===== config.mk =====
export PLATFORM = ihp-sg13g2
export DESIGN_NAME = serial_adder_ctrl
export DESIGN_NICKNAME = d
export VERILOG_FILES = /design/src/rtl/serial_adder_ctrl.sv
export SDC_FILE = /design/constraint.sdc
export NUM_CORES = 1
export LEC_CHECK = 0
export ABC_AREA = 1
export BUFFER_PORTS_ARGS = -buffer_cell sg13g2_buf_2
export CORE_MARGIN = 20
export CORE_UTILIZATION = 55
export CTS_CLUSTER_DIAMETER = 30
export CTS_CLUSTER_SIZE = 7
export DETAILED_ROUTE_END_ITERATION = 8
export PLACE_DENSITY = 0.89
export SLEW_MARGIN = 20
export SYNTH_ARGS = -nofsm -noshare
export SYNTH_HDL_FRONTEND = slang
export SYNTH_SLANG_ARGS = --single-unit

===== constraint.sdc =====
create_clock -name clk -period 0.9 [get_ports clk]
set_input_delay 0.09 -clock clk [delete_from_list [all_inputs] [get_ports clk]]
set_output_delay 0.09 -clock clk [all_outputs]
set_load 0.005 [all_outputs]

===== src/rtl/serial_adder_ctrl.sv =====
// Bit-serial unsigned adder with an IDLE/RUN/DONE controller.
// One sum bit per enabled cycle, LSB first. The result is published only on the completion edge.
module serial_adder_ctrl #(
    parameter int WIDTH = 8
) (
    input  logic             clk,
    input  logic             rst_n,
    input  logic             ena,
    input  logic             start,
    input  logic [WIDTH-1:0] op_a,
    input  logic [WIDTH-1:0] op_b,
    output logic             busy,
    output logic             done,
    output logic [WIDTH-1:0] sum,
    output logic             cout
);

    localparam int CW = (WIDTH > 1) ? $clog2(WIDTH) : 1;
    localparam logic [CW-1:0] LAST_BIT = CW'(WIDTH - 1);

    typedef enum logic [1:0] {
        S_IDLE = 2'd0,
        S_RUN  = 2'd1,
        S_DONE = 2'd2
    } state_t;

    // Full adder built from two half-add stages; returns {carry_out, sum_bit}.
    function automatic logic [1:0] full_add(input logic a, input logic b, input logic c);
        logic s1;
        logic c1;
        s1 = a ^ b;
        c1 = a & b;
        return {c1 | (s1 & c), s1 ^ c};
    endfunction

    state_t           r_state;
    logic [WIDTH-1:0] r_a;
    logic [WIDTH-1:0] r_b;
    logic [WIDTH-1:0] r_acc;
    logic             r_carry;
    logic [CW-1:0]    r_cnt;
    logic [WIDTH-1:0] r_sum;
    logic             r_cout;
    logic             r_busy;
    logic             r_done;

    logic [1:0]       w_fa;
    logic [WIDTH-1:0] w_acc_next;

    assign w_fa = full_add(r_a[0], r_b[0], r_carry);

    // New bit enters at the MSB so that after WIDTH shifts the first bit sits at bit 0.
    generate
        if (WIDTH > 1) begin : g_shift
            assign w_acc_next = {w_fa[0], r_acc[WIDTH-1:1]};
        end else begin : g_single
            assign w_acc_next = w_fa[0];
        end
    endgenerate

    // Controller, serial datapath and registered outputs.
    always_ff @(posedge clk or negedge rst_n) begin
        if (!rst_n) begin
            r_state <= S_IDLE;
            r_a     <= {WIDTH{1'b0}};
            r_b     <= {WIDTH{1'b0}};
            r_acc   <= {WIDTH{1'b0}};
            r_carry <= 1'b0;
            r_cnt   <= {CW{1'b0}};
            r_sum   <= {WIDTH{1'b0}};
            r_cout  <= 1'b0;
            r_busy  <= 1'b0;
            r_done  <= 1'b0;
        end else if (ena) begin
            case (r_state)
                S_IDLE: begin
                    if (start) begin
                        r_a     <= op_a;
                        r_b     <= op_b;
                        r_acc   <= {WIDTH{1'b0}};
                        r_carry <= 1'b0;
                        r_cnt   <= {CW{1'b0}};
                        r_state <= S_RUN;
                        r_busy  <= 1'b1;
                    end else begin
                        r_state <= S_IDLE;
                    end
                end
                S_RUN: begin
                    r_acc   <= w_acc_next;
                    r_a     <= r_a >> 1;
                    r_b     <= r_b >> 1;
                    r_carry <= w_fa[1];
                    r_cnt   <= r_cnt + CW'(1);
                    if (r_cnt == LAST_BIT) begin
                        r_sum   <= w_acc_next;
                        r_cout  <= w_fa[1];
                        r_state <= S_DONE;
                        r_busy  <= 1'b0;
                        r_done  <= 1'b1;
                    end else begin
                        r_state <= S_RUN;
                    end
                end
                S_DONE: begin
                    r_state <= S_IDLE;
                    r_done  <= 1'b0;
                end
                default: begin
                    r_state <= S_IDLE;
                    r_busy  <= 1'b0;
                    r_done  <= 1'b0;
                end
            endcase
        end
    end

    assign busy = r_busy;
    assign done = r_done;
    assign sum  = r_sum;
    assign cout = r_cout;

endmodule


==> results_dict.tcl, run 1 <==
set metrics [dict create \
    critPathCaptureType "flip-flop" \
    syn_avg_cell_area_um2 16.4 \
    r2r_cells 6 \
    slew_violations 0 \
    reg2reg_from "r_state[1]$_DFFE_PN0P_" \
    finalCritPeriodShare_pct 101 \
    hold_path_depth 3 \
    grt_usage_pct 6.24 \
    setup_viol 1 \
    fp.dieW_um 117 \
    synthCells 200 \
    wl_per_cell_um 22.7 \
    ys_seq_area_share_pct 59.7 \
    htreeDepth 3 \
    worst-path-buf-inv 2 \
    grt_max_degree 9 \
    synthesis.nets 220 \
    gp_routability_congestion 0.498 \
    taps 0 \
    crit_path_max_incr_delay_ns 0.20 \
    fp.dieArea_um2 13800 \
    synth_seq_cells 40 \
    placed_area_um2 3790 \
    cpMostUsedCell "nand3_1" \
    crit_path_top_delay_cell "dfrbpq_2" \
    num_vias 1468 \
    drc 0 \
    path_cells "inv_4 -> nand3_1 -> nor2_2 -> buf_2 -> nand3_1 -> nand2_1" \
    final.setup.tns_ns -0.00797 \
    clockBufferDepth 2 \
    rsz0062_at_grt "yes" \
    synth.cell_area_um2 3280 \
    start_kind "flip-flop" \
    leakagePower_nw 117 \
    ios 31 \
    drv_fanout 0 \
    coreArea_um2 5520 \
    worst_slew_pin_slew_ns 0.230 \
    clkLatencyLatePin_ns 0.22 \
    worstHoldStart "op_a[7]" \
    layout_setup_ws_ns -0.00797 \
    drive_gt1_share_pct 34.5 \
    grt_first_pass_wirelength_um 9270 \
    tritoncts "built" \
    crit_fanout 5 \
    die_h_um 117 \
    final_common_cell "dfrbpq_1" \
    cellPowerDensity_nw_per_um2 1540 \
    antenna_found_initial 0 \
    grt-ovfl-total 0 \
    via_per_inst 5.56 \
    status "finished with violations" \
    numCtsBuffers 9 \
    final_cell_mix "dfrbpq_1 (38), buf_2 (37), o21ai_1 (27), nand2_1 (23), buf_1 (17)" \
    finalHoldViolCount 0 \
    postLayoutCoreUtil_pct 75.6 \
    ys_types 17 \
    power_mw 6.44 \
    ant_nets 0 \
    clock_skew_ns 0.00440 \
    portBuffers 30 \
    drv_cap 0 \
    arrival_ns 1.01 \
    critPathTopFamily "simple AND/OR/NAND/NOR gates" \
    start_util_pct 59.5 \
    clock-root-buffer "buf_4" \
    clock_sinks 40 \
    finalNetCount 286 \
    crit_start "r_state[1]$_DFFE_PN0P_" \
    fmax_mhz 1100 \
    crit_cells 6 \
    rows 19 \
    final_area_um2 4170 \
    totalWireLength_um 6000 \
    min-delay-path-class "in -> reg" \
    dp_hpwl_um 4400 \
    period_needed_ns 0.908 \
    path_clk_slew_ns 0.04 \
    path_class "reg -> reg" \
    violations "setup timing" \
    grt_pass1_vias 1460 \
    irDropWorstVdd_mv 15.5 \
    ys_warn_count 1 \
    cp.required_ns 1.00 \
    slew_headroom_pct 90.8 \
    area_delta_synth_final_pct 27.0 \
    dr.pass1.iters 4 \
    diodes 0 \
    drtIter0Drc 103 \
]
==> metal layers <==
metal	wire [um]	global-route usage [%]	part of all wire (%)
Metal4	191	0.137	3.2
Metal2	3260	15.7	54
Metal3	2540	9.86	42
Metal5	0	0	0
==> worst min-delay path, cell delays in order <==
cell and delay [ns]:
buf_2 0.06, nand3_1 0.04, nand2_1 0.04
==> where the power goes <==
| part | total, mW | switching (mW) | internal [mW] |
|---|---|---|---|
| registers | 3.78 | 0.325 | 3.45 |
| clock network | 0.719 | 0.353 | 0.366 |
| logic | 1.94 | 0.997 | 0.945 |
| total | 6.44 | 1.67 | 4.76 |
==> through the flow <==
step | instances | hold WS [ns] | worst slack (ns)
global route | 264 | 0.0411 | -0.0570
detailed placement | 252 | 0.271 | -0.0950
floorplan | 200 | 0.164 | 0.0415
CTS | 261 | 0.0315 | -0.000848
finish | 264 | 0.0437 | -0.00797
global placement | 252 | 0.261 | -0.0326
==> path summary, 6_finish.rpt <==
| kind | end | slack [ns] |
|---|---|---|
| max | sum[7]$_DFFE_PN0P_ | -0.008 |
| min | r_a[7]$_DFFE_PN0P_ | 0.04 |
| max reg2reg | sum[7]$_DFFE_PN0P_ | -0.008 |
| min reg2reg | busy$_DFFE_PN0P_ | 0.29 |
| max in group asynchronous | r_cnt[2]$_DFFE_PN0P_ | 0.51 |
| min in group asynchronous | r_b[5]$_DFFE_PN0P_ | 0.09 |
==> layout make-up <==
class / count / area, um2
sequential: 40 / 1960
fill: 230 / 1340
multi-input combinational: 135 / 1260
timing repair buffer: 63 / 719
clock buffer: 9 / 131
inverter: 17 / 103
==> sequential cells by signal, indices dropped and copies added (netlist names) <==
name and cells:
sum 8, r_state 2, r_a 8, cout 1, r_acc 7, r_b 8, busy 1, r_carry 1
r_cnt 3, done 1
==> cells in the mapped netlist <==
master	number	share of area (%)
dfrbpq_1	40	60
nand2_1	28	6.2
nor2_1	27	6.0
o21ai_1	27	7.5
a21oi_1	23	6.4
inv_1	15	2.5
nand2b_1	15	4.1
nand3_1	9	2.5
buf_2	7	1.9
nor2b_1	2	0.55
buf_8	1	0.72
inv_2	1	0.22
inv_4	1	0.33
nand2_2	1	0.33
nand3b_1	1	0.39
nor2_2	1	0.33
xnor2_1	1	0.44
==> logic make-up after synthesis <==
kind of cell,synth area share [%]
AO/OA/AOI/OAI,13.8
XOR/XNOR,0.442
buffers and inverters,5.69
flip-flops,59.7
AND/OR/NAND/NOR,20.4
==> timing repair <==
action / in CTS / in global routing
hold buffers: 0 / 0
resized for setup: 5 / 42
pin swaps: 0 / 5
setup endpoints to repair: 21 / 33
setup buffers: 0 / 4
Power figures use the tool's default switching activity.
==> inputs of run 2 (changes only) <==
- ABC_AREA: 1 -> 0
==> results_dict.tcl, run 2 <==
set metrics [dict create \
    final.setup.tns_ns -0.478 \
    violations "setup timing" \
    synth_top_cell_by_area "dfrbpq_1" \
    crit_fanout 4 \
    fillCellCount 213 \
    hold_path_depth 2 \
    ys_types 23 \
    num_vias 1390 \
    grt_max_degree 9 \
    crit_path_max_incr_delay_ns 0.20 \
    p_comb_share_pct 30.9 \
    start_util_pct 59.5 \
    rows 19 \
    drtIter0Drc 99 \
    timing.hold.ws_ns 0.0296 \
    antenna_found_initial 0 \
    slew_violations 0 \
    coreArea_um2 5520 \
    drv_cap 0 \
    rrSetupSlack_ns -0.1 \
    diodes 0 \
    grt_usage_pct 6.38 \
    cpMostUsedCell "o21ai_1" \
    path_clk_slew_ns 0.04 \
    clockBufferDepth 2 \
    synth_seq_cells 40 \
    gp_routability_congestion 0.496 \
    fp.dieW_um 117 \
    synth_commonest_cells "dfrbpq_1 (40), mux2_1 (34), inv_1 (12)" \
    switchingPower_mw 1.58 \
    clock-root-buffer "buf_4" \
    synthCells 141 \
    fmax_mhz 1000 \
    arrival_ns 1.10 \
    drc 0 \
    area_delta_synth_final_pct 22.7 \
    seqPwrFrac_pct 56.3 \
    placed_area_um2 3690 \
    reg2reg_from "r_state[1]$_DFFE_PN0P_" \
    via_per_inst 6.38 \
    postLayoutCoreUtil_pct 73.0 \
    cp.required_ns 1.00 \
    yosysTopAreaCellShare_pct 59.7 \
    clock_sinks 40 \
    synth.area.top_cells "dfrbpq_1 (60%), mux2_1 (19%), a22oi_1 (3.6%)" \
    numCtsBuffers 9 \
    dp_hpwl_um 4450 \
    final_common_cell "dfrbpq_1" \
    rr_endpoint "r_cnt[2]$_DFFE_PN0P_" \
    crit_path_top_delay_cell "dfrbpq_2" \
    post-place-ws_ns -0.0438 \
    path_cells "nand2b_2 -> buf_1 -> a21o_1 -> buf_2 -> o21ai_1 -> o21ai_1" \
    period_needed_ns 0.997 \
    leakagePower_nw 127 \
    dr.pass1.iters 4 \
    fp.dieArea_um2 13700 \
    start_kind "flip-flop" \
    r2r_cells 6 \
    synth-xor-area-share_pct 0.885 \
    final_cell_mix "dfrbpq_1 (38), mux2_1 (34), buf_2 (33), buf_1 (32)" \
    ios 31 \
    worstHoldStart "ena" \
    die_h_um 117 \
    synthFlopType "dfrbpq_1" \
    synth_compound_area_share_pct 8.34 \
    setup_viol 27 \
    finalHoldViolCount 0 \
    drv_fanout 0 \
    synthMuxAreaShare_pct 21.2 \
    grt-ovfl-total 0 \
    clock_skew_ns 0.00425 \
    status "finished with violations" \
    worst_slew_pin_slew_ns 0.225 \
    power_mw 6.75 \
    htreeDepth 3 \
    irDropWorstVdd_mv 4.96 \
    finalCritPeriodShare_pct 111 \
    grt_first_pass_wirelength_um 9490 \
    final_area_um2 4030 \
    min_to "done$_DFFE_PN0P_" \
    grt_pass1_vias 1399 \
    path_class "reg -> reg" \
    slew_headroom_pct 91.0 \
    critPathCaptureType "flip-flop" \
    taps 0 \
    p_int_mw 5.17 \
    layout_setup_ws_ns -0.0971 \
    ant_nets 0 \
    yosys.area_share.simple_pct 4.98 \
    yosysMostFrequentCell "dfrbpq_1" \
    syn_avg_cell_area_um2 23.3 \
    synthesis.nets 161 \
    clkLatencyLatePin_ns 0.23 \
    finalNetCount 233 \
    clkPwrFrac_pct 12.8 \
    rsz0062_at_grt "yes" \
    p_sw_share_pct 23.4 \
    ys_seq_area_share_pct 59.7 \
    dp_cells 190 \
    synth_comb_area_leader "multiplexers" \
    drive_gt1_share_pct 28.9 \
    tritoncts "built" \
    synth.cell_area_um2 3280 \
    cellPowerDensity_nw_per_um2 1680 \
    portBuffers 30 \
    totalWireLength_um 6290 \
    fin_cells 218 \
    ys_warn_count 1 \
    min-delay-path-class "in -> reg" \
    wl_per_cell_um 28.9 \
]
## run 2: cell count changes in the layout (fill, tap and decap cells not counted), sizes merged, moves of 2 or more
cell / delta
mux2: +38
nand2: -24
nor2: -23
o21ai: -21
a21oi: -17
a22oi: +11
nand2b: -11
buf: +10
nand3: -8
inv: -5
a21o: +2
## run 2: timing repair
action                     in CTS  in global routing
setup endpoints to repair      30                 35
pin swaps                       2                  5
setup buffers                   6                  7
resized for setup               3                 11
hold buffers                    0                  0
## run 2: power groups by stage
stage          sequential, mW  combinational (mW)  clock, mW
2_1_floorplan            3.75                1.31          0
3_3_place_gp             3.78                1.71          0
3_5_place_dp             3.83                1.84          0
4_1_cts                  3.80                1.89      0.871
5_1_grt                  3.86                2.25      0.946
6_report                 3.80                2.09      0.864
## run 2: area by class of cell
cell class	count	area [um2]	area share, %
Multi-Input combinational cell	84	1180	29.2
Inverter	12	65.3	1.62
Clock buffer	16	181	4.50
Sequential cell	40	1960	48.7
Timing Repair Buffer	66	642	15.9
## run 2: cell families after synthesis
logic type | Yosys count
AOI/OAI and AO/OA | 26
muxes | 38
and+or+nand+nor | 18
xor gates and xnor gates | 2
DFF | 40
buffers and inverters | 17
## run 2: layer usage
layer   share of wire, %  global-route usage, %  wire length [um]  vias to the layer above
Metal1                 -                      -                 -                      684
Metal2                58                   18.6              3680                      647
Metal3                37                   8.18              2320                       57
Metal4               4.6                  0.137               290                        2
Metal5              0.17                      0                11                        -
## run 2: how the worst max path moves through the flow
| stage | end | slack [ns] | start |
|---|---|---|---|
| after global placement | sum[1]$_DFFE_PN0P_ | -0.005 | r_cnt[2]$_DFFE_PN0P_ |
| after floorplan | sum[7]$_DFFE_PN0P_ | 0.005 | r_cnt[0]$_DFFE_PN0P_ |
| after global routing | r_cnt[2]$_DFFE_PN0P_ | -0.13 | r_state[1]$_DFFE_PN0P_ |
| after CTS | sum[5]$_DFFE_PN0P_ | -0.01 | r_cnt[2]$_DFFE_PN0P_ |
| final | r_cnt[2]$_DFFE_PN0P_ | -0.1 | r_state[1]$_DFFE_PN0P_ |
| after detailed placement | r_b[6]$_DFFE_PN0P_ | -0.04 | r_state[1]$_DFFE_PN0P_ |
## run 2: worst max-delay path, delay by kind of cell (launching register included)
kind | cells | cell delay, ns
AND/OR/NAND/NOR | 1 | 0.14
buffers and inverters | 2 | 0.19
flip-flops | 1 | 0.20
AO/OA/AOI/OAI | 3 | 0.35
